The PDK used here is ASAP7 with modified .lib files: the timing, capacitance and power values were changed, while the .lef, .gds and wire RC files are unchanged. All results below are for the modified .lib, and differ from what the original PDK gives.

### src/rtl/axi_pkg.sv
// Shared AXI constants and the read-master FSM state encoding.
package axi_pkg;

   localparam logic [1:0] FIXED = 2'd0;
   localparam logic [1:0] INCR  = 2'd1;
   localparam logic [1:0] WRAP  = 2'd2;

   localparam logic [1:0] OKAY   = 2'd0;
   localparam logic [1:0] SLVERR = 2'd2;

   typedef enum logic [1:0] {
      IDLE = 2'd0,
      ADDR = 2'd1,
      DATA = 2'd2,
      DONE = 2'd3
   } state_t;

endpackage

### src/rtl/axi_memory_master_burst.sv
// AXI4 read-only master: splits one read command into MAX_BURST-sized AR bursts
// and forwards every R beat to the requester.
module axi_memory_master_burst
   import axi_pkg::*;
#(
   parameter int ADDR_WIDTH = 32,
   parameter int DATA_WIDTH = 32,
   parameter int ID_WIDTH   = 4,
   parameter int MAX_BURST  = 256
) (
   input  logic                  clk,
   input  logic                  resetn,
   input  logic                  start_read,
   input  logic [ADDR_WIDTH-1:0] read_addr,
   input  logic [31:0]           read_len,
   input  logic [2:0]            read_size,
   input  logic [1:0]            read_burst,
   output logic [ID_WIDTH-1:0]   arid,
   output logic [ADDR_WIDTH-1:0] araddr,
   output logic [7:0]            arlen,
   output logic [2:0]            arsize,
   output logic [1:0]            arburst,
   output logic                  arvalid,
   input  logic                  arready,
   input  logic [ID_WIDTH-1:0]   rid,
   input  logic [DATA_WIDTH-1:0] rdata,
   input  logic [1:0]            rresp,
   input  logic                  rlast,
   input  logic                  rvalid,
   output logic                  rready,
   output logic [DATA_WIDTH-1:0] read_data,
   output logic                  read_data_valid,
   output logic                  read_done,
   output logic                  read_error,
   output logic                  busy
);

   state_t                state, state_next;
   logic [31:0]           remaining;
   logic [31:0]           rem_next;
   logic [ADDR_WIDTH-1:0] burst_bytes;
   logic                  accept;
   logic                  beat;
   logic                  counted;
   logic                  unused_rid;

   function automatic logic [7:0] burst_len_m1(input logic [31:0] rem);
      if (rem >= 32'(MAX_BURST)) return 8'(MAX_BURST - 1);
      return 8'(rem - 32'd1);
   endfunction

   assign arid       = '0;
   assign unused_rid = ^rid;

   assign accept  = (state == IDLE) && start_read && (read_len != 32'd0);
   assign beat    = (state == DATA) && rvalid;
   // Beats arriving after the count is exhausted are swallowed, not counted.
   assign counted = beat && (remaining != 32'd0);
   assign rem_next = counted ? (remaining - 32'd1) : remaining;
   assign burst_bytes = ({{(ADDR_WIDTH-8){1'b0}}, arlen} + ADDR_WIDTH'(1)) << arsize;

   assign arvalid   = (state == ADDR);
   assign rready    = (state == DATA);
   assign read_done = (state == DONE);
   assign busy      = (state == ADDR) || (state == DATA);

   always_comb begin
      state_next = state;
      case (state)
         IDLE: if (accept) state_next = ADDR;
         ADDR: if (arready) state_next = DATA;
         DATA: if (beat && rlast) state_next = (rem_next == 32'd0) ? DONE : ADDR;
         DONE: state_next = IDLE;
         default: state_next = IDLE;
      endcase
   end

   always_ff @(posedge clk or posedge resetn) begin
      if (resetn) state <= IDLE;
      else        state <= state_next;
   end

   always_ff @(posedge clk or posedge resetn) begin
      if (resetn) begin
         araddr          <= '0;
         arlen           <= '0;
         arsize          <= '0;
         arburst         <= '0;
         remaining       <= '0;
         read_data       <= '0;
         read_data_valid <= 1'b0;
         read_error      <= 1'b0;
      end else begin
         read_data_valid <= 1'b0;
         case (state)
            IDLE: begin
               if (accept) begin
                  araddr     <= read_addr;
                  remaining  <= read_len;
                  arlen      <= burst_len_m1(read_len);
                  arsize     <= read_size;
                  arburst    <= read_burst;
                  read_error <= 1'b0;
               end
            end
            DATA: begin
               if (beat) begin
                  remaining <= rem_next;
                  if (counted) begin
                     read_data       <= rdata;
                     read_data_valid <= 1'b1;
                  end
                  if ((rresp != OKAY) || !counted) read_error <= 1'b1;
                  // Early or final rlast: set up the follow-on burst from what is left.
                  if (rlast && (rem_next != 32'd0)) begin
                     arlen <= burst_len_m1(rem_next);
                     if (arburst != FIXED) araddr <= araddr + burst_bytes;
                  end
               end
            end
            default: ;
         endcase
      end
   end

endmodule

### config.mk
export PLATFORM = asap7
export DESIGN_NAME = axi_memory_master_burst
export DESIGN_NICKNAME = d
export VERILOG_FILES = /design/src/rtl/axi_pkg.sv /design/src/rtl/axi_memory_master_burst.sv
export SDC_FILE = /design/constraint.sdc
export NUM_CORES = 1
export LEC_CHECK = 0
export ABC_AREA = 1
export BUFFER_PORTS_ARGS = -buffer_cell BUFx4_ASAP7_75t_R
export CAP_MARGIN = 15
export CORE_UTILIZATION = 55
export CORNER = TC
export CTS_CLUSTER_DIAMETER = 50
export CTS_CLUSTER_SIZE = 10
export DETAILED_ROUTE_END_ITERATION = 10
export PLACE_DENSITY = 0.87
export RECOVER_POWER = 25
export SLEW_MARGIN = 15
export SYNTH_ARGS = -nofsm -noshare
export SYNTH_HDL_FRONTEND = slang
export SYNTH_SLANG_ARGS = --single-unit
export TC_NLDM_LIB_FILES = /design/modified/asap7sc7p5t_AO_RVT_TT_nldm_211120.lib /design/modified/asap7sc7p5t_INVBUF_RVT_TT_nldm_220122.lib /design/modified/asap7sc7p5t_OA_RVT_TT_nldm_211120.lib /design/modified/asap7sc7p5t_SIMPLE_RVT_TT_nldm_211120.lib /design/modified/asap7sc7p5t_SEQ_RVT_TT_nldm_220123.lib
### constraint.sdc
# times in ps, capacitances in fF
create_clock -name clk -period 981 [get_ports clk]
set_input_delay 147.15 -clock clk [delete_from_list [all_inputs] [get_ports clk]]
set_output_delay 147.15 -clock clk [all_outputs]
set_load 1 [all_outputs]
### asap7_excerpts/config.mk
# From asap7/config.mk (excerpt)
# A value set with ?= is a default, which the design's own settings replace.
export DONT_USE_CELLS          = *x1p*_ASAP7* *xp*_ASAP7*
export DONT_USE_CELLS          += SDF* ICG*
export IO_PLACER_H             ?= M4
export IO_PLACER_V             ?= M5
export PLACE_DENSITY ?= 0.60
export MIN_ROUTING_LAYER       ?= M2
export MIN_CLK_ROUTING_LAYER   ?= M4
export MAX_ROUTING_LAYER       ?= M7
### asap7_excerpts/tech.lef
# From asap7/lef/asap7_tech_1x_201209.lef (excerpt)
LAYER M1
  TYPE ROUTING ;
  DIRECTION VERTICAL ;
  PITCH 0.036 ;
  WIDTH 0.018 ;
END M1
LAYER M2
  TYPE ROUTING ;
  DIRECTION HORIZONTAL ;
  WIDTH 0.018 ;
  PITCH 0.045 0.036 ;
END M2
LAYER M3
  TYPE ROUTING ;
  DIRECTION VERTICAL ;
  PITCH 0.036 ;
  WIDTH 0.018 ;
END M3
LAYER M4
  TYPE ROUTING ;
  DIRECTION HORIZONTAL ;
  PITCH 0.048 ;
  WIDTH 0.024 ;
END M4
LAYER M5
  TYPE ROUTING ;
  DIRECTION VERTICAL ;
  PITCH 0.048 ;
  WIDTH 0.024 ;
END M5
LAYER M6
  TYPE ROUTING ;
  DIRECTION HORIZONTAL ;
  PITCH 0.064 ;
  WIDTH 0.032 ;
END M6
LAYER M7
  TYPE ROUTING ;
  DIRECTION VERTICAL ;
  PITCH 0.064 ;
  WIDTH 0.032 ;
  TYPE ROUTING ;
  DIRECTION VERTICAL ;
END M7
# From asap7/lef/asap7sc7p5t_28_R_1x_220121a.lef (excerpt)
SITE asap7sc7p5t
  CLASS CORE ;
  SIZE 0.054 BY 0.270 ;
END asap7sc7p5t
### asap7_excerpts/setRC.tcl
# From asap7/setRC.tcl (excerpt)
# Resistance in kohm and capacitance in fF, per um of wire. Final timing uses extracted values instead.
set_layer_rc -layer M2 -resistance 4.62311E-02 -capacitance 1.84542E-01
set_layer_rc -layer M3 -resistance 3.63251E-02 -capacitance 1.53955E-01
set_layer_rc -layer M4 -resistance 2.03083E-02 -capacitance 1.89434E-01
set_layer_rc -layer M5 -resistance 1.93005E-02 -capacitance 1.71593E-01
set_layer_rc -layer M6 -resistance 1.18619E-02 -capacitance 1.76146E-01
set_layer_rc -layer M7 -resistance 1.25311E-02 -capacitance 1.47030E-01
set_wire_rc -signal -resistance 3.23151E-02 -capacitance 1.73323E-01
set_wire_rc -clock -resistance 5.13971E-02 -capacitance 1.44549E-01
### asap7_excerpts/modified/cells.lib
/* modified .lib (not the original values) */
/* Excerpt of the modified library that the flow read. It holds, for a selection of cell families,
   the type with the most total area after synthesis of run 1. Some cells of the worst setup path
   after layout of run 1 are included. Delay tables are given for some arcs of that path, cut to the
   rows and columns near its slews and loads. The other tables are samples, cut to their first index
   points. Units and nominal conditions, the same in each file, are given once. Other cells,
   attributes and tables are omitted. */
/* /design/modified/asap7sc7p5t_AO_RVT_TT_nldm_211120.lib (modified) */
library (asap7sc7p5t_AO_RVT_TT_nldm_211120) {
  delay_model : table_lookup;
  capacitive_load_unit (1,ff);
  leakage_power_unit : "1pW";
  time_unit : "1ps";
  voltage_unit : "1V";
  nom_voltage : 0.7;
  lu_table_template (delay_template_7x7_x1) {
    variable_1 : input_net_transition;
    variable_2 : total_output_net_capacitance;
  }
  power_lut_template (power_template_7x7_x1) {
    variable_1 : input_transition_time;
    variable_2 : total_output_net_capacitance;
  }
  cell (AOI21x1_ASAP7_75t_R) {
    area : 0.11664;
    leakage_power () {
      value : 126.959;
    }
    pin (Y) {
      direction : output;
      function : "(!A1 * !B) + (!A2 * !B)";
      timing () {
        related_pin : "A2";
        timing_sense : negative_unate;
        timing_type : combinational;
        cell_fall (delay_template_7x7_x1) {
          index_1 ("40, 80, 160");
          index_2 ("0.36, 0.72, 1.44");
          values ( \
            "9.68643, 10.9658, 13.2557", \
            "12.3573, 14.0384, 17.0563", \
            "15.5272, 17.8392, 21.9644" \
          );
        }
      }
      internal_power () {
        related_pin : "B";
        when : "(!A1 * !A2)";
        rise_power (power_template_7x7_x1) {
          index_1 ("5, 10, 20");
          index_2 ("0.36, 0.72");
          values ( \
            "0.256194, 0.26018", \
            "0.250391, 0.255349", \
            "0.250127, 0.250065" \
          );
        }
      }
    }
    pin (A1) {
      direction : input;
      capacitance : 1.1904;
    }
    pin (A2) {
      direction : input;
      capacitance : 1.03072;
    }
    pin (B) {
      direction : input;
      capacitance : 1.21378;
    }
  }
}
/* /design/modified/asap7sc7p5t_INVBUF_RVT_TT_nldm_220122.lib (modified) */
library (asap7sc7p5t_INVBUF_RVT_TT_nldm_211120) {
  lu_table_template (delay_template_7x7_x1) {
    variable_1 : input_net_transition;
    variable_2 : total_output_net_capacitance;
  }
  cell (BUFx2_ASAP7_75t_R) {
    area : 0.0729;
    leakage_power () {
      value : 174.625;
    }
    pin (Y) {
      direction : output;
      function : "A";
    }
    pin (A) {
      direction : input;
      capacitance : 0.502222;
    }
  }
  cell (BUFx3_ASAP7_75t_R) {
    area : 0.08748;
    pin (Y) {
      direction : output;
      function : "A";
      timing () {
        related_pin : "A";
        timing_sense : positive_unate;
        timing_type : combinational;
        cell_fall (delay_template_7x7_x1) {
          index_1 ("10, 20");
          index_2 ("46.08, 92.16");
          values ( \
            "34.3828, 59.3665", \
            "36.1037, 61.0855" \
          );
        }
      }
    }
    pin (A) {
      direction : input;
      capacitance : 0.591815;
    }
  }
  cell (INVx1_ASAP7_75t_R) {
    area : 0.04374;
    leakage_power () {
      value : 46.5545;
    }
    pin (Y) {
      direction : output;
      function : "!A";
    }
    pin (A) {
      direction : input;
      capacitance : 0.737714;
    }
  }
  cell (INVx2_ASAP7_75t_R) {
    area : 0.05832;
    pin (Y) {
      direction : output;
      function : "!A";
      timing () {
        related_pin : "A";
        timing_sense : negative_unate;
        timing_type : combinational;
        cell_fall (delay_template_7x7_x1) {
          index_1 ("80, 160, 320");
          index_2 ("23.04, 46.08");
          values ( \
            "36.6675, 56.6762", \
            "49.5234, 72.5128", \
            "67.0286, 98.5424" \
          );
        }
      }
    }
    pin (A) {
      direction : input;
      capacitance : 1.41944;
    }
  }
}
/* /design/modified/asap7sc7p5t_OA_RVT_TT_nldm_211120.lib (modified) */
library (asap7sc7p5t_OA_RVT_TT_nldm_211120) {
  lu_table_template (delay_template_7x7_x1) {
    variable_1 : input_net_transition;
    variable_2 : total_output_net_capacitance;
  }
  cell (OAI21x1_ASAP7_75t_R) {
    area : 0.11664;
    leakage_power () {
      value : 166.701;
    }
    pin (Y) {
      direction : output;
      function : "(!A1 * !A2) + (!B)";
      timing () {
        related_pin : "A2";
        timing_sense : negative_unate;
        timing_type : combinational;
        cell_rise (delay_template_7x7_x1) {
          index_1 ("10, 20");
          index_2 ("1.44, 2.88");
          values ( \
            "11.1919, 15.5411", \
            "13.2507, 17.5992" \
          );
        }
      }
    }
    pin (A1) {
      direction : input;
      capacitance : 1.42387;
    }
    pin (A2) {
      direction : input;
      capacitance : 1.2192;
    }
    pin (B) {
      direction : input;
      capacitance : 1.60088;
    }
  }
}
/* /design/modified/asap7sc7p5t_SIMPLE_RVT_TT_nldm_211120.lib (modified) */
library (asap7sc7p5t_SIMPLE_RVT_TT_nldm_211120) {
  lu_table_template (delay_template_7x7_x1) {
    variable_1 : input_net_transition;
    variable_2 : total_output_net_capacitance;
  }
  power_lut_template (power_template_7x7_x1) {
    variable_1 : input_transition_time;
    variable_2 : total_output_net_capacitance;
  }
  cell (AND3x1_ASAP7_75t_R) {
    area : 0.08748;
    leakage_power () {
      value : 166.254;
    }
    pin (Y) {
      direction : output;
      function : "(A * B * C)";
      internal_power () {
        related_pin : "C";
        rise_power (power_template_7x7_x1) {
          index_1 ("5, 10, 20");
          index_2 ("0.72, 1.44, 2.88");
          values ( \
            "0.0673049, 0.0702408, 0.0733964", \
            "0.0650916, 0.067893, 0.0710675", \
            "0.0618287, 0.0643704, 0.0659473" \
          );
        }
      }
    }
    pin (A) {
      direction : input;
      capacitance : 0.766682;
    }
    pin (B) {
      direction : input;
      capacitance : 0.71892;
    }
    pin (C) {
      direction : input;
      capacitance : 0.717977;
    }
  }
  cell (AND4x2_ASAP7_75t_R) {
    area : 0.11664;
    pin (Y) {
      direction : output;
      function : "(A * B * C * D)";
      timing () {
        related_pin : "A";
        timing_sense : positive_unate;
        timing_type : combinational;
        cell_rise (delay_template_7x7_x1) {
          index_1 ("80, 160");
          index_2 ("5.76, 11.52");
          values ( \
            "34.4465, 41.5695", \
            "41.5761, 48.7" \
          );
        }
      }
    }
    pin (A) {
      direction : input;
      capacitance : 0.772333;
    }
    pin (B) {
      direction : input;
      capacitance : 0.716502;
    }
    pin (C) {
      direction : input;
      capacitance : 0.713288;
    }
    pin (D) {
      direction : input;
      capacitance : 0.735561;
    }
  }
  cell (FAx1_ASAP7_75t_R) {
    area : 0.20412;
    leakage_power () {
      value : 212.189;
    }
    pin (CON) {
      direction : output;
      function : "(!A * !B) + (!A * !CI) + (!B * !CI)";
      timing () {
        related_pin : "A";
        timing_sense : negative_unate;
        timing_type : combinational;
        cell_rise (delay_template_7x7_x1) {
          index_1 ("5, 10, 20");
          index_2 ("0.72, 1.44, 2.88");
          values ( \
            "17.875, 23.1185, 33.5483", \
            "19.3639, 24.6575, 35.0744", \
            "22.0281, 27.3151, 37.7735" \
          );
        }
      }
    }
    pin (SN) {
      direction : output;
      function : "(A * B * !CI) + (A * !B * CI) + (!A * B * CI) + (!A * !B * !CI)";
    }
    pin (A) {
      direction : input;
      capacitance : 2.21062;
    }
    pin (B) {
      direction : input;
      capacitance : 2.41602;
    }
    pin (CI) {
      direction : input;
      capacitance : 1.8083;
    }
  }
  cell (NAND2x1_ASAP7_75t_R) {
    area : 0.08748;
    leakage_power () {
      value : 89.4108;
    }
    pin (Y) {
      direction : output;
      function : "(!A) + (!B)";
    }
    pin (A) {
      direction : input;
      capacitance : 1.12881;
    }
    pin (B) {
      direction : input;
      capacitance : 1.12898;
    }
  }
  cell (NAND2x2_ASAP7_75t_R) {
    area : 0.1458;
    pin (Y) {
      direction : output;
      function : "(!A) + (!B)";
      timing () {
        related_pin : "B";
        timing_sense : negative_unate;
        timing_type : combinational;
        cell_rise (delay_template_7x7_x1) {
          index_1 ("40, 80, 160");
          index_2 ("5.76, 11.52, 23.04, 46.08");
          values ( \
            "21.3583, 29.8284, 46.0325, 78.3726", \
            "29.0457, 39.762, 56.7122, 88.8636", \
            "39.9215, 54.9715, 77.0712, 110.747" \
          );
        }
      }
    }
    pin (A) {
      direction : input;
      capacitance : 2.19114;
    }
    pin (B) {
      direction : input;
      capacitance : 2.32505;
    }
  }
  cell (NOR2x1_ASAP7_75t_R) {
    area : 0.08748;
    leakage_power () {
      value : 105.04;
    }
    pin (Y) {
      direction : output;
      function : "(!A * !B)";
      timing () {
        related_pin : "A";
        timing_sense : negative_unate;
        timing_type : combinational;
        cell_rise (delay_template_7x7_x1) {
          index_1 ("5, 10");
          index_2 ("0.72, 1.44");
          values ( \
            "6.17244, 8.03836", \
            "7.17242, 9.05307" \
          );
        }
      }
    }
    pin (A) {
      direction : input;
      capacitance : 1.3218;
    }
    pin (B) {
      direction : input;
      capacitance : 1.34268;
    }
  }
  cell (OR2x2_ASAP7_75t_R) {
    area : 0.08748;
    leakage_power () {
      value : 190.736;
    }
    pin (Y) {
      direction : output;
      function : "(A) + (B)";
      timing () {
        related_pin : "A";
        timing_sense : positive_unate;
        timing_type : combinational;
        cell_rise (delay_template_7x7_x1) {
          index_1 ("5, 10");
          index_2 ("1.44, 2.88");
          values ( \
            "13.27, 15.6897", \
            "14.5353, 16.9664" \
          );
        }
      }
    }
    pin (A) {
      direction : input;
      capacitance : 0.506717;
    }
    pin (B) {
      direction : input;
      capacitance : 0.520764;
    }
  }
  cell (TIEHIx1_ASAP7_75t_R) {
    area : 0.04374;
    leakage_power () {
      value : 1.13988;
    }
    pin (H) {
      direction : output;
      function : "1";
    }
  }
  cell (XOR2x2_ASAP7_75t_R) {
    area : 0.16038;
    leakage_power () {
      value : 344.585;
    }
    pin (Y) {
      direction : output;
      function : "(A * !B) + (!A * B)";
      timing () {
        related_pin : "A";
        timing_sense : positive_unate;
        timing_type : combinational;
        when : "!B";
        cell_rise (delay_template_7x7_x1) {
          index_1 ("5, 10");
          index_2 ("1.44, 2.88");
          values ( \
            "18.3659, 21.4806", \
            "19.3276, 22.4403" \
          );
        }
      }
    }
    pin (A) {
      direction : input;
      capacitance : 1.00371;
    }
    pin (B) {
      direction : input;
      capacitance : 1.05951;
    }
  }
}
/* /design/modified/asap7sc7p5t_SEQ_RVT_TT_nldm_220123.lib (modified) */
library (asap7sc7p5t_SEQ_RVT_TT_nldm_220123) {
  lu_table_template (delay_template_7x7) {
    variable_1 : input_net_transition;
    variable_2 : total_output_net_capacitance;
  }
  power_lut_template (passive_power_template_7x1) {
    variable_1 : input_transition_time;
  }
  cell (DFFASRHQNx1_ASAP7_75t_R) {
    area : 0.37908;
    leakage_power () {
      value : 484.772;
    }
    pin (QN) {
      direction : output;
      function : "IQN";
      timing () {
        related_pin : "CLK";
        timing_sense : non_unate;
        timing_type : rising_edge;
        cell_rise (delay_template_7x7) {
          index_1 ("5, 10, 20");
          index_2 ("0.72, 1.44");
          values ( \
            "34.8745, 38.4014", \
            "36.0473, 39.573", \
            "38.3289, 41.8664" \
          );
        }
      }
    }
    pin (CLK) {
      direction : input;
      capacitance : 0.476786;
      internal_power () {
        when : "(!D * !RESETN * !SETN * !QN)";
        rise_power (passive_power_template_7x1) {
          index_1 ("5, 10");
          values ( \
            "0.264344, 0.261467" \
          );
        }
      }
    }
    pin (D) {
      direction : input;
      capacitance : 0.578529;
    }
    pin (RESETN) {
      direction : input;
      capacitance : 0.761984;
    }
    pin (SETN) {
      direction : input;
      capacitance : 1.11183;
    }
    ff (IQN,IQNN) {
      clear : "!SETN";
      clocked_on : "CLK";
      next_state : "!D";
      preset : "!RESETN";
    }
  }
}
Results with the modified .lib:
# [After elaboration in Yosys (flattened, before gate mapping)]
# Cells that the tools add are included.
[classes] reduce_logical=24 muxes=36 addsub=5 n_shift=1 magnitude_cmp=2 n_eq_ne=10
[ops] operator="2-to-1 mux 32 bit" count=7
[ops] operator="case mux 32 bit (2 select lines)" count=2
[ops] operator="nonzero test 32 bit" count=3
[ops] operator="greater-or-equal comparator 32 x 9 -> 1 bit (second input constant)" count=2
[ops] operator="2-to-1 mux 8 bit" count=7
[ops] operator="adder 32 bit" count=1
[ops] operator="zero test 32 bit" count=1
[ops] operator="<< shifter 9 x 3 -> 32 bit" count=1
[ops] operator="subtractor 32 x 1 -> 32 bit (second input constant)" count=1
[ops] operator="case mux 8 bit (2 select lines)" count=1
[ops] operator="subtractor 8 x 1 -> 8 bit (second input constant)" count=2
[ops] operator="2-to-1 mux 1 bit" count=13
[ops] operator="!= test 2 x 1 -> 1 bit (second input constant)" count=6
[ops] operator="adder 8 x 1 -> 9 bit (second input constant)" count=1
[ops] operator="AND reduction 3 bit" count=3
[ops] operator="2-to-1 mux 2 bit" count=4
[ops] operator="case mux 2 bit (4 select lines)" count=1
[ops] operator="AND reduction 4 bit" count=2
[ops] operator="logical AND 1 bit" count=6
[ops] operator="nonzero test 2 bit" count=3
[ops] operator="AND reduction 5 bit" count=1
[ops] operator="equality test 2 bit (second input constant)" count=2
[ops] operator="equality test 2 x 1 -> 1 bit (second input constant)" count=1
[ops] operator="zero test 2 bit" count=1
[ops] operator="5 further kinds" count=6
[totals] inputBits=113 out_inout_bits=87 word_cells=87 regBits=113

# [Logic depth before layout (Yosys ltp)]
# Gate-level depths: netlist of run 1.
[depth] ltp_word=13 depth_mapped=21 mapped_depth_nobuf=19

# [Least setup slack after synthesis of run 1]
# No wires, ideal clock.
[synth_path] kind="input -> register" start="input rvalid" end="register araddr[12]" path_slack_ps=612.5 setup_time_ps=13.6 t_arrival_ps=354.9 n_path_buf=4 stages=16 required_time_ps=967.4 path_cell_list="AND3x1 > AND2x4 > BUFx12f > AND3x2 > OR2x2 > AND3x1 > AND3x1 > AND3x1 > AND3x1 > BUFx6f > AOI21x1 > BUFx6f > NAND2x2 > INVx2 > BUFx6f > AOI21x1"
[synth_between] elab_chain_len=7 word_cells_on_any_way=8 cone_classes="2 x eq/ne; 1 x mux; 5 x reduce/logical"
[synth_lines] item="start: declaration" line_no="axi_memory_master_burst.sv:29" text="input logic rvalid,"
[synth_lines] item="logical AND 1 bit *" line_no="axi_memory_master_burst.sv:56" text="assign beat = (state == DATA) && rvalid;"
[synth_lines] item="logical AND 1 bit" line_no="axi_memory_master_burst.sv:58" text="assign counted = beat && (remaining != 32'd0);"
[synth_lines] item="2-to-1 mux 32 bit" line_no="axi_memory_master_burst.sv:59" text="assign rem_next = counted ? (remaining - 32'd1) : remaining;"
[synth_lines] item="nonzero test 32 bit" line_no="axi_memory_master_burst.sv:115" text="if (rlast && (rem_next != 32'd0)) begin"
[synth_lines] item="logical AND 1 bit" line_no="axi_memory_master_burst.sv:115"
[synth_lines] item="!= test 2 x 1 -> 1 bit (no line)"
[synth_lines] item="AND reduction 5 bit (no line) *"
[synth_lines] item="end signal: assignment" line_no="axi_memory_master_burst.sv:98" text="araddr <= read_addr;"
[synth_lines] item="end signal: assignment" line_no="axi_memory_master_burst.sv:117" text="if (arburst != FIXED) araddr <= araddr + burst_bytes;"
[synth_lines] item="end: declaration" line_no="axi_memory_master_burst.sv:19" text="output logic [ADDR_WIDTH-1:0] araddr,"
# Every way passes the cells marked *; elsewhere a longest branch is shown, timed or not.
# A chain may end at the register's enable or synchronous reset.

# [Worst setup path after layout of run 1]
[layout_path] start="input rvalid" end="register araddr[29]"
# Same word-level chain as after synthesis.

# [The excerpt's cells in the synthesized netlist of run 1]
[synth_cell_usage] cell_type="DFFASRHQNx1" count=113 total_area_um2=42.836
[synth_cell_usage] cell_type="AOI21x1" count=124 total_area_um2=14.463
[synth_cell_usage] cell_type="AND3x1" count=114 total_area_um2=9.973
[synth_cell_usage] cell_type="NOR2x1" count=104 total_area_um2=9.098
[synth_cell_usage] cell_type="INVx1" count=166 total_area_um2=7.261
[synth_cell_usage] cell_type="OAI21x1" count=61 total_area_um2=7.115
[synth_cell_usage] cell_type="BUFx2" count=61 total_area_um2=4.447
[synth_cell_usage] cell_type="NAND2x1" count=48 total_area_um2=4.199
[synth_cell_usage] cell_type="XOR2x2" count=21 total_area_um2=3.368
[synth_cell_usage] cell_type="OR2x2" count=11 total_area_um2=0.962
[synth_cell_usage] cell_type="NAND2x2" count=4 total_area_um2=0.583
[synth_cell_usage] cell_type="FAx1" count=2 total_area_um2=0.408
[synth_cell_usage] cell_type="INVx2" count=7 total_area_um2=0.408
[synth_cell_usage] cell_type="BUFx3" count=3 total_area_um2=0.262
[synth_cell_usage] cell_type="AND4x2" count=1 total_area_um2=0.117
[synth_cell_usage] cell_type="TIEHIx1" count=1 total_area_um2=0.044
[synth_cell_usage] cell_type="other types (27)" count=317 total_area_um2=33.330
[synth_cell_usage] cell_type="total" count=1158 total_area_um2=138.874

# [Cell delays on the worst setup path of the routed design of run 1]
# Loads are pin plus wire capacitance. Wire resistance can move a delay away from a plain table lookup.
[layout_path_start] kind="input -> register" port_arrival_ps=147.1
[layout_path_arcs] cell_type="BUFx4" arc="A->Y" edge_in_out="rise->rise" wire_delay_in_ps=0.0 in_slew_ps=0.1 fanout=2 load_fF=1.39 arc_delay_ps=10.1 out_arrival_ps=157.3
[layout_path_arcs] cell_type="AND3x1" arc="C->Y" edge_in_out="rise->rise" wire_delay_in_ps=0.1 in_slew_ps=5.2 fanout=9 load_fF=9.63 arc_delay_ps=31.0 out_arrival_ps=188.4
[layout_path_arcs] cell_type="AND2x4" arc="A->Y" edge_in_out="rise->rise" wire_delay_in_ps=2.8 in_slew_ps=52.6 fanout=85 load_fF=94.56 arc_delay_ps=43.3 out_arrival_ps=234.5
[layout_path_arcs] cell_type="AND4x2" arc="A->Y" edge_in_out="rise->rise" wire_delay_in_ps=3.9 in_slew_ps=132.3 fanout=5 load_fF=7.00 arc_delay_ps=40.4 out_arrival_ps=278.9
[layout_path_arcs] cell_type="NAND2x2" arc="B->Y" edge_in_out="rise->fall" wire_delay_in_ps=0.4 in_slew_ps=23.8 fanout=2 load_fF=3.24 arc_delay_ps=10.3 out_arrival_ps=289.6
[layout_path_arcs] cell_type="OAI21x1" arc="A2->Y" edge_in_out="fall->rise" wire_delay_in_ps=0.3 in_slew_ps=12.3 fanout=2 load_fF=1.90 arc_delay_ps=13.0 out_arrival_ps=302.9
[layout_path_arcs] cell_type="AND3x1" arc="A->Y" edge_in_out="rise->rise" wire_delay_in_ps=0.1 in_slew_ps=19.3 fanout=1 load_fF=0.79 arc_delay_ps=14.2 out_arrival_ps=317.2
[layout_path_arcs] cell_type="AND3x1" arc="A->Y" edge_in_out="rise->rise" wire_delay_in_ps=0.0 in_slew_ps=7.4 fanout=1 load_fF=0.96 arc_delay_ps=12.8 out_arrival_ps=330.0
[layout_path_arcs] cell_type="AND3x1" arc="C->Y" edge_in_out="rise->rise" wire_delay_in_ps=0.1 in_slew_ps=8.0 fanout=10 load_fF=11.23 arc_delay_ps=35.0 out_arrival_ps=365.1
[layout_path_arcs] cell_type="AOI21x1" arc="A2->Y" edge_in_out="rise->fall" wire_delay_in_ps=2.9 in_slew_ps=59.8 fanout=1 load_fF=0.71 arc_delay_ps=12.4 out_arrival_ps=380.4
[layout_path_arcs] cell_type="BUFx3" arc="A->Y" edge_in_out="fall->fall" wire_delay_in_ps=0.1 in_slew_ps=13.6 fanout=46 load_fF=53.90 arc_delay_ps=24.5 out_arrival_ps=405.0
[layout_path_arcs] cell_type="NAND2x2" arc="B->Y" edge_in_out="fall->rise" wire_delay_in_ps=21.0 in_slew_ps=94.8 fanout=16 load_fF=20.55 arc_delay_ps=52.8 out_arrival_ps=478.7
[layout_path_arcs] cell_type="INVx2" arc="A->Y" edge_in_out="rise->fall" wire_delay_in_ps=0.5 in_slew_ps=84.3 fanout=20 load_fF=28.25 arc_delay_ps=34.5 out_arrival_ps=513.7
[layout_path_arcs] cell_type="AOI21x1" arc="A1->Y" edge_in_out="fall->rise" wire_delay_in_ps=15.5 in_slew_ps=80.2 fanout=1 load_fF=0.68 arc_delay_ps=16.0 out_arrival_ps=545.2
[layout_path_end] t_arrival_ps=545.2 required_time_ps=1000.8 path_slack_ps=455.6

Results with the modified .lib:
==> results of run 1 <==
final timing paths:
check,start,end,slack [ps],cells past startpoint
worst min register to register,araddr[11]$_DFFE_PP0P_,araddr[11]$_DFFE_PP0P_,40,1
max in group asynchronous,resetn,read_error$_DFFE_PP0P_,662,3
worst max-delay path,rvalid,araddr[29]$_DFFE_PP0P_,456,14
min in group asynchronous,resetn,read_data[7]$_DFFE_PP0P_,190,2
worst max register to register,remaining[21]$_DFFE_PP0P_,araddr[29]$_DFFE_PP0P_,491,16
worst min-delay path,araddr[11]$_DFFE_PP0P_,araddr[11]$_DFFE_PP0P_,40,1
layer usage:
metal	up-vias	wire length [µm]	part of all wire [%]	track usage, %
M3	684	1585	53	25.00
M6	0	0	0	0
M1	4203	-	-	-
M2	5809	948	32	23.90
M4	150	325	11	3.238
M5	0	133	4.4	3.511
M7	-	0	0	0
logic make-up after synthesis:
family	count (synthesis)	share of synthesized area, %
flops	113	30.85
simple gates	413	28.08
compound gates	352	27.33
fa+ha+maj	2	0.2940
buf+inv	246	9.900
xor+xnor	30	3.486
other cells	2	0.06299
flip-flops by register name (all words and copies together), names as in the netlist:
signal           cells
araddr              32
remaining           32
read_data           32
state                2
read_data_valid      1
arsize               3
read_error           1
arburst              2
arlen                8
cell usage after synthesis (3+ instances only):
cell | count | area share, %
XOR2x2 | 21 | 2.4
NOR2x1 | 104 | 6.6
NAND3x1 | 3 | 0.35
NOR3x1 | 4 | 0.46
AND3x1 | 114 | 7.2
AND3x2 | 4 | 0.29
OA21x2 | 22 | 1.6
AND2x2 | 75 | 4.7
AND5x1 | 8 | 0.67
AO21x1 | 117 | 7.4
BUFx2 | 61 | 3.2
NAND2x2 | 4 | 0.42
OR3x1 | 5 | 0.31
XNOR2x2 | 7 | 0.81
BUFx6f | 6 | 0.63
OR2x2 | 11 | 0.69
DFFASRHQNx1 | 113 | 31
AND2x4 | 7 | 0.73
INVx2 | 7 | 0.29
BUFx3 | 3 | 0.19
NOR2x2 | 4 | 0.42
AND3x4 | 4 | 0.59
AOI22x1 | 9 | 0.94
OAI21x1 | 61 | 5.1
OAI22x1 | 12 | 1.3
INVx1 | 166 | 5.2
AOI21x1 | 124 | 10
NAND2x1 | 48 | 3.0
AND4x1 | 14 | 1.0
metrics by stage:
stage	setup slack, ps	hold WS [ps]	power, mW	util [%]
4_1_cts	466.6	40.21	1.457	67.42
3_5_place_dp	424.8	40.35	1.273	65.26
5_1_grt	447.9	41.25	1.510	67.41
2_1_floorplan	612.5	38.95	1.122	-
3_3_place_gp	414.7	39.72	1.254	65.05
6_report	455.6	40.17	1.455	67.41
power by group:
group | switching (mW) | leakage (nW) | internal (mW)
clock | 0.0732 | 8.84 | 0.108
sequential | 0.101 | 33.8 | 0.241
combinational | 0.542 | 123 | 0.390
cell type report:
cell class              instances  area, µm²  share of cell area, %
inverters                     173      7.684                  4.601
repair buffers                198      20.44                  12.24
clock inverters                14      1.545                 0.9254
clock buffers                  18      3.805                  2.278
well taps                     116      3.383                  2.025
multi-input cells             797      82.20                  49.22
tie cells                     117      5.118                  3.064
flip-flops and latches        113      42.84                  25.65
==> impl_metrics.env, run 1 <==
export IMPL_status="complete, but fails checks"
export IMPL_failed_checks="max-capacitance violations"
export IMPL_drt_total_wl_um=2993
export IMPL_finalSetupViolations=0
export IMPL_ys_flop_type="DFFASRHQNx1"
export IMPL_cts_resized=0
export IMPL_hold_viol_final=0
export IMPL_clock_latency_ps=39
export IMPL_clk_pin_slew_ps=8
export IMPL_yosys_warnings=1
export IMPL_hold_buffers=0
export IMPL_leakage_nw=165.3
export IMPL_cp_top_family="simple AND/OR/NAND/NOR gates"
export IMPL_overflow=0
export IMPL_final_cell_mix="BUFx4, INVx1, AOI21x1"
export IMPL_place_area_um2=161.7
export IMPL_synth_seq_cells=113
export IMPL_grt_pass1_vias=10164
export IMPL_grt_max_degree=86
export IMPL_final_area_um2=167.0
export IMPL_critPathCaptureType="flip-flop"
export IMPL_vias_per_cell=7.016
export IMPL_cp_arrival_ps=545
export IMPL_coreArea_um2=247.8
export IMPL_fin_cells=1546
export IMPL_crit_buf_inv=3
export IMPL_drt_first_pass_iters=4
export IMPL_fp_dieW_um=17.89
export IMPL_drv_slew=0
export IMPL_numCtsBuffers=17
export IMPL_period_minus_slack_ps=525.4
export IMPL_cp_common_cell="AND3x1"
export IMPL_yosysSeqAreaShare_pct=30.85
export IMPL_postSynthCellCount=1158
export IMPL_nNetsFinal=1532
export IMPL_grtUsageTotal_pct=11.45
export IMPL_area_growth_pct=20.26
export IMPL_diodes=0
export IMPL_root_buffer="BUFx4"
export IMPL_die_y_um=17.89
export IMPL_avgSynthCellArea_um2=0.1199
export IMPL_grt_pass1_wl_um=4854
export IMPL_clkSinkCount=113
export IMPL_clock_skew_ps=3.549
export IMPL_clockBufferDepth=2
export IMPL_drc_errors=0
export IMPL_startpoint_type="input port"
export IMPL_cts_setup_buffers=0
export IMPL_slew_headroom_pct=8.262
export IMPL_htree_levels=4
export IMPL_final_common_cell="BUFx4"
export IMPL_wl_per_cell_um=1.936
export IMPL_initial_utilization_pct=56.05
export IMPL_slowest_stage="NAND2x2"
export IMPL_rsz0062_at_grt="false"
export IMPL_drt_initial_drc_count=258
export IMPL_port_buffers=191
export IMPL_cap_violations=1
export IMPL_synth_cell_type_count=43
export IMPL_fp_row_count=58
export IMPL_hp_class="flip-flop to flip-flop"
export IMPL_fillers=1298
export IMPL_timing_setup_tns_ps=0
export IMPL_slowest_delay_ps=53
export IMPL_drive_above_1_share_pct=28.25
export IMPL_dr_total_vias=10846
export IMPL_cp_required_ps=1001
export IMPL_netlist_area_um2=138.9
export IMPL_max_freq_mhz=1903
export IMPL_crit_fanout=85
export IMPL_place_inst=1514
export IMPL_dieArea_um2=320.1
export IMPL_criticalPathCategory="input port to flip-flop"
export IMPL_gp_congestion=0.5704
export IMPL_worst_pin_slew_ps=293.6
export IMPL_ir_drop_uv=3815
export IMPL_worstPathCellList="BUFx4 -> AND3x1 -> AND2x4 -> AND4x2 -> NAND2x2 -> OAI21x1 -> AND3x1 -> AND3x1 -> AND3x1 -> AOI21x1 -> BUFx3 -> NAND2x2 -> INVx2 -> AOI21x1"
export IMPL_io_pins=200
export IMPL_cts_tree="done"
export IMPL_antenna_left=0
export IMPL_power_density_nw_per_um2=8711
export IMPL_hpwl_um=2295
export IMPL_async_reset_ff_share_pct=100.0
export IMPL_fin_crit_sh_pct=53.56
Note: power is estimated with default switching activity, not from simulation.
==> inputs of run 2 (changes only) <==
--- a/config.mk
+++ b/config.mk
@@ -8,12 +8,12 @@
 export ABC_AREA = 1
 export BUFFER_PORTS_ARGS = -buffer_cell BUFx4_ASAP7_75t_R
 export CAP_MARGIN = 15
-export CORE_UTILIZATION = 55
+export CORE_UTILIZATION = 52
 export CORNER = TC
 export CTS_CLUSTER_DIAMETER = 50
 export CTS_CLUSTER_SIZE = 10
 export DETAILED_ROUTE_END_ITERATION = 10
-export PLACE_DENSITY = 0.87
+export PLACE_DENSITY = 0.86
 export RECOVER_POWER = 25
 export SLEW_MARGIN = 15
 export SYNTH_ARGS = -nofsm -noshare
==> constraint.sdc (replaced) <==
# times in ps, capacitances in fF
create_clock -name clk -period 430 [get_ports clk]
set_input_delay 64.5 -clock clk [delete_from_list [all_inputs] [get_ports clk]]
set_output_delay 64.5 -clock clk [all_outputs]
set_load 1 [all_outputs]
Results with the modified .lib:
==> run 2 against run 1 <==
Effect of this change:
- the run still ends with max-capacitance violations unresolved
- global-route usage shrank 0.59 points
- non-clock buffer count grew 5
- largest cell class unchanged
- critical path depth grew 4
- clock skew shrank 0.12 ps
- utilization shrank 3.5 points
- register-to-register slack lost 450 ps
- routed wire length grew 0.50%
- design area grew 1.1%
- sequential share of layout area shrank 0.27 points
==> impl_metrics.env, run 2 (synthesis results as in run 1) <==
export IMPL_status="complete, but fails checks"
export IMPL_failed_checks="max-capacitance violations"
export IMPL_wl_per_cell_um=1.934
export IMPL_drv_slew=0
export IMPL_antenna_left=0
export IMPL_hold_buffers=0
export IMPL_ir_drop_uv=10160
export IMPL_drc_errors=0
export IMPL_m2_length_um=982
export IMPL_overflow=0
export IMPL_drive_above_1_share_pct=28.50
export IMPL_hpwl_um=2316
export IMPL_dieArea_um2=336.4
export IMPL_nNetsFinal=1537
export IMPL_dr_total_vias=10851
export IMPL_rsz0062_at_grt="false"
export IMPL_fin_crit_sh_pct=91.47
export IMPL_grt_pass1_wl_um=4895
export IMPL_die_y_um=18.34
export IMPL_cts_setup_buffers=0
export IMPL_numCtsBuffers=17
export IMPL_area_growth_pct=21.54
export IMPL_fin_cells=1555
export IMPL_timing_setup_tns_ps=0
export IMPL_htree_levels=4
export IMPL_period_minus_slack_ps=393.3
export IMPL_grt_max_degree=67
export IMPL_reg_largest_list="araddr (32), read_data (32), remaining (32)"
export IMPL_grtUsageTotal_pct=10.86
export IMPL_hp_class="flip-flop to flip-flop"
export IMPL_post_place_ws_ps=37.88
export IMPL_io_pins=200
export IMPL_cap_violations=1
export IMPL_gp_congestion=0.5645
export IMPL_slew_headroom_pct=14.42
export IMPL_finalSetupViolations=0
export IMPL_max_freq_mhz=2543
export IMPL_initial_utilization_pct=52.57
export IMPL_criticalPathCategory="flip-flop to flip-flop"
export IMPL_leakage_nw=167.4
export IMPL_drt_first_pass_iters=4
export IMPL_fin_ws_ps=36.69
export IMPL_clock_latency_ps=40
export IMPL_clkSinkCount=113
export IMPL_cts_tree="done"
export IMPL_worst_pin_slew_ps=273.9
export IMPL_place_area_um2=162.1
export IMPL_crit_fanout=8
export IMPL_power_density_nw_per_um2=20040
export IMPL_final_common_cell="BUFx4"
export IMPL_drt_initial_drc_count=217
export IMPL_cp_required_ps=452
export IMPL_fp_row_count=60
export IMPL_hold_viol_final=0
export IMPL_coreArea_um2=264.2
export IMPL_place_inst=1523
export IMPL_diodes=0
export IMPL_fp_dieW_um=18.34
export IMPL_dr_wl_m3_um=1573
export IMPL_grt_pass1_vias=10354
export IMPL_cp_arrival_ps=416
export IMPL_critPathCaptureType="flip-flop"
export IMPL_drt_total_wl_um=3008
export IMPL_wl_m4_um=308
export IMPL_fin_util_pct=63.89
export IMPL_cts_resized=0
export IMPL_final_cell_mix="BUFx4, INVx1, AOI21x1"
export IMPL_clockBufferDepth=2
export IMPL_clk_pin_slew_ps=8
export IMPL_port_buffers=191
export IMPL_final_area_um2=168.8
export IMPL_startpoint_type="flip-flop"
export IMPL_vias_per_cell=6.978
export IMPL_root_buffer="BUFx4"
export IMPL_clock_skew_ps=3.425
## run 2: cell types whose count changed in the layout (fill, tap and decap cells not counted), sizes merged
cell	delta
BUF	+7
INV	-5
CKINVDC	+3
## run 2: final timing paths
check	start	to	slack [ps]	cells after the start
setup / recovery	arlen[0]$_DFFE_PP0P_	araddr[18]$_DFFE_PP0P_	37	18
setup reg to reg	arlen[0]$_DFFE_PP0P_	araddr[18]$_DFFE_PP0P_	37	18
min in group asynchronous	resetn	read_data[0]$_DFFE_PP0P_	102	2
max in group asynchronous	resetn	araddr[0]$_DFFE_PP0P_	203	3
hold / removal	araddr[2]$_DFFE_PP0P_	araddr[2]$_DFFE_PP0P_	40	1
hold reg to reg	araddr[2]$_DFFE_PP0P_	araddr[2]$_DFFE_PP0P_	40	1
## run 2: critical path, stage by stage (launching register included)
cell	delay, ps
DFFASRHQNx1	61
NOR2x2	26
OAI21x1	16
OAI21x1	12
INVx1	8
AND3x1	13
INVx1	7
FAx1	43
OR2x2	27
OAI21x1	9
AOI21x1	13
NAND2x1	10
AOI21x1	23
AND2x2	15
OAI21x1	10
AOI21x1	32
XOR2x1	26
AOI21x1	9
AOI21x1	11
## run 2: per-stage QoR
stage	total power, mW	hold slack [ps]
3_5_place_dp	2.907	40.47
5_1_grt	3.511	39.77
2_1_floorplan	2.560	38.95
3_3_place_gp	2.878	40.06
6_report	3.382	40.02
4_1_cts	3.392	40.29
## run 2: layer usage
| metal | up-vias | GRT usage [%] | share of wire (%) |
|---|---|---|---|
| M6 | 0 | 0 | 0 |
| M1 | 4214 | - | - |
| M2 | 5814 | 22.72 | 33 |
| M5 | 0 | 3.358 | 4.8 |
| M7 | - | 0 | 0 |
| M4 | 156 | 3.262 | 10 |
| M3 | 667 | 23.51 | 52 |
## run 2: final cells by class
cell class                      count  area (µm²)
Tap cell                          120       3.499
Tie cell                          117       5.118
Multi-Input combinational cell    797       82.20
Inverter                          173       7.684
Sequential cell                   113       42.84
Fill cell                        1441       95.40
Clock buffer                       20       4.680
Clock inverter                     12       2.129
Timing Repair Buffer              203       20.65
## run 2: report_power, final
group	internal (mW)	switching [mW]	leakage, nW
clock	0.304	0.174	10.7
sequential	0.549	0.209	33.8
combinational	0.889	1.26	123
total	1.74	1.64	167
==> inputs of run 3 (changes only) <==
--- a/config.mk
+++ b/config.mk
@@ -5,7 +5,7 @@
 export SDC_FILE = /design/constraint.sdc
 export NUM_CORES = 1
 export LEC_CHECK = 0
-export ABC_AREA = 1
+export ABC_CLOCK_PERIOD_IN_PS = 430
 export BUFFER_PORTS_ARGS = -buffer_cell BUFx4_ASAP7_75t_R
 export CAP_MARGIN = 15
 export CORE_UTILIZATION = 52
@@ -13,7 +13,7 @@
 export CTS_CLUSTER_DIAMETER = 50
 export CTS_CLUSTER_SIZE = 10
 export DETAILED_ROUTE_END_ITERATION = 10
-export PLACE_DENSITY = 0.86
+export PLACE_DENSITY = 0.79
 export RECOVER_POWER = 25
 export SLEW_MARGIN = 15
 export SYNTH_ARGS = -nofsm -noshare
Results with the modified .lib:
==> run 3 against run 2 <==
Effect of this change:
- the run still ends with max-capacitance violations unresolved
- clock power is 6.9% lower
- clock skew up 0.52 ps
- count of clock-buffer cells in the layout is 1 higher
- sequential share of layout area increased by 0.33 points
- die area decreased by 1.5%
- first-iteration DRC count rose by 51%
- critical path depth shrank 2
- routed wire length is 12% higher
- sequential cell count unchanged
- via count increased by 6.2%
- largest cell class unchanged
- utilization rose by 0.90 points
- worst setup slack got worse by 29 ps
==> impl_metrics.env, run 3 <==
export IMPL_status="complete, but fails checks"
export IMPL_failed_checks="max-capacitance violations"
export IMPL_slowest_delay_ps=44
export IMPL_netlist_area_um2=136.6
export IMPL_final_cell_mix="BUFx4, INVx1, DFFASRHQNx1, TIEHIx1, AO21x1"
export IMPL_netlist_top_cells_area="DFFASRHQNx1, OA21x2, BUFx2"
export IMPL_wl_per_cell_um=2.279
export IMPL_finalSetupViolations=0
export IMPL_synth_top_area_share_pct=31.36
export IMPL_reg_largest_list="araddr (32), read_data (32), remaining (32)"
export IMPL_drc_errors=0
export IMPL_synth_seq_cells=113
export IMPL_critPathCaptureType="flip-flop"
export IMPL_crit_buf_inv=1
export IMPL_vias_per_cell=7.794
export IMPL_post_place_ws_ps=12.24
export IMPL_final_area_um2=166.6
export IMPL_max_freq_mhz=2369
export IMPL_dieArea_um2=331.5
export IMPL_fin_util_pct=64.79
export IMPL_worstSetupPathDepth=16
export IMPL_slowest_stage="DFFASRHQNx1"
export IMPL_yosysSeqAreaShare_pct=31.36
export IMPL_reg2reg_depth=16
export IMPL_grtUsageTotal_pct=12.14
export IMPL_final_common_cell="BUFx4"
export IMPL_worstHoldPathCells=3
export IMPL_leakage_nw=167.9
export IMPL_fin_crit_sh_pct=98.16
export IMPL_worstPathCellList="AND2x4 -> XNOR2x2 -> OR2x2 -> FAx1 -> AND3x1 -> INVx1 -> AO222x2 -> OA211x2 -> MAJx2 -> MAJx2 -> AOI211x1 -> OA21x2 -> OA31x2 -> NOR2x1 -> OR5x1 -> OA211x2"
export IMPL_ys_flop_type="DFFASRHQNx1"
export IMPL_grt_max_degree=65
export IMPL_hpwl_um=2514
export IMPL_crit_fanout=5
export IMPL_numCtsBuffers=17
export IMPL_hold_viol_final=0
export IMPL_overflow=0
export IMPL_clk_pin_slew_ps=10
export IMPL_gp_congestion=0.5970
export IMPL_die_y_um=18.21
export IMPL_place_area_um2=161.0
export IMPL_cap_violations=1
export IMPL_fillers=1397
export IMPL_area_growth_pct=21.98
export IMPL_drt_first_pass_iters=5
export IMPL_async_reset_ff_share_pct=100.0
export IMPL_drt_initial_drc_count=327
export IMPL_cts_tree="done"
export IMPL_synth_cell_type_count=43
export IMPL_diodes=0
export IMPL_yosys_top_cells_count="INVx1, DFFASRHQNx1, BUFx2, AO21x1, OA21x2"
export IMPL_worst_pin_slew_ps=317.5
export IMPL_drt_total_wl_um=3368
export IMPL_timing_setup_tns_ps=0
export IMPL_startpoint_type="flip-flop"
export IMPL_fp_row_count=59
export IMPL_power_density_nw_per_um2=20130
export IMPL_htree_levels=4
export IMPL_antenna_left=0
export IMPL_drv_slew=0
export IMPL_hold_buffers=0
export IMPL_clockBufferDepth=2
export IMPL_dr_total_vias=11519
export IMPL_cp_arrival_ps=453
export IMPL_drive_above_1_share_pct=40.59
export IMPL_clock_latency_ps=40
export IMPL_grt_pass1_wl_um=5236
export IMPL_period_minus_slack_ps=422.1
export IMPL_ir_drop_uv=11230
export IMPL_nNetsFinal=1463
export IMPL_whs_ps=42.34
export IMPL_synth_most_common_cell="INVx1"
export IMPL_cp_top_family="compound AO/OA/AOI/OAI gates"
export IMPL_avgSynthCellArea_um2=0.1271
export IMPL_fin_ws_ps=7.922
export IMPL_cp_required_ps=461
export IMPL_clock_skew_ps=3.941
export IMPL_slew_headroom_pct=0.7877
export IMPL_rsz0062_at_grt="false"
export IMPL_grt_pass1_vias=10554
export IMPL_initial_utilization_pct=53.12
export IMPL_yosys_warnings=1
export IMPL_criticalPathCategory="flip-flop to flip-flop"
export IMPL_port_buffers=191
export IMPL_yosys_area_top_type="DFFASRHQNx1"
export IMPL_coreArea_um2=257.2
export IMPL_postSynthCellCount=1075
export IMPL_io_pins=200
export IMPL_hp_class="input port to flip-flop"
export IMPL_clkSinkCount=113
export IMPL_fp_dieW_um=18.21
export IMPL_root_buffer="BUFx4"
-- run 3: final timing paths --
check | to | startpoint | slack, ps
max | araddr[18]$_DFFE_PP0P_ | arsize[0]$_DFFE_PP0P_ | 8
min | araddr[3]$_DFFE_PP0P_ | read_addr[3] | 42
max reg2reg | araddr[18]$_DFFE_PP0P_ | arsize[0]$_DFFE_PP0P_ | 8
min reg2reg | remaining[23]$_DFFE_PP0P_ | remaining[23]$_DFFE_PP0P_ | 45
max in group asynchronous | arlen[3]$_DFFE_PP0P_ | resetn | 179
min in group asynchronous | read_data[16]$_DFFE_PP0P_ | resetn | 112
-- run 3: what timing repair did --
action                     CTS  global route
resized for setup            0             0
setup buffers                0             2
setup endpoints to repair    0             5
hold endpoints to repair     0             0
-- run 3: cell type report --
type / instances / area [µm²] / area share (%)
Multi-Input combinational cell: 742 / 80.93 / 48.57
Sequential cell: 113 / 42.84 / 25.70
Timing Repair Buffer: 238 / 23.59 / 14.16
Inverter: 119 / 5.205 / 3.123
Tie cell: 117 / 5.118 / 3.071
Clock buffer: 21 / 4.753 / 2.852
Tap cell: 118 / 3.441 / 2.065
Clock inverter: 10 / 0.7727 / 0.4637
-- run 3: power by group --
group / internal, mW / leakage (nW) / switching (mW)
sequential: 0.551 / 34.7 / 0.170
clock: 0.297 / 10.0 / 0.149
combinational: 1.06 / 123 / 1.12
total: 1.91 / 168 / 1.44
-- run 3: metal layers --
| metal | wire, µm | track usage, % | vias to the layer above | share of wire [%] |
|---|---|---|---|---|
| M7 | 0 | 0 | - | 0 |
| M6 | 0 | 0 | 0 | 0 |
| M5 | 163 | 3.461 | 0 | 4.8 |
| M4 | 403 | 3.635 | 154 | 12 |
| M3 | 1654 | 24.46 | 863 | 49 |
| M2 | 1146 | 27.93 | 6285 | 34 |
| M1 | - | - | 4217 | - |
-- run 3: worst min-delay path, delay by kind of cell --
family,cells,cell delay [ps]
buffers and inverters,1,11
AOI/OAI and AO/OA,2,14
-- run 3: logic make-up (layout without fill, tap and decap cells) --
kind of cell               Yosys count  count (layout)  share of synthesized area, %
xor gates and xnor gates            48              48                         5.646
AOI/OAI and AO/OA                  326             326                         27.78
other                                2             117                       0.06403
and+or+nand+nor                    357             357                         24.61
buffers and inverters              218             388                         9.381
DFF                                113             113                         31.36
adders and majority gates           11              11                         1.163
-- run 3: per-stage QoR --
step / instances / total power [mW]
6_report: 1478 / 3.354
5_1_grt: 1478 / 3.457
4_1_cts: 1476 / 3.342
3_5_place_dp: 1445 / 2.884
3_3_place_gp: 1445 / 2.862
2_1_floorplan: 1190 / 2.476
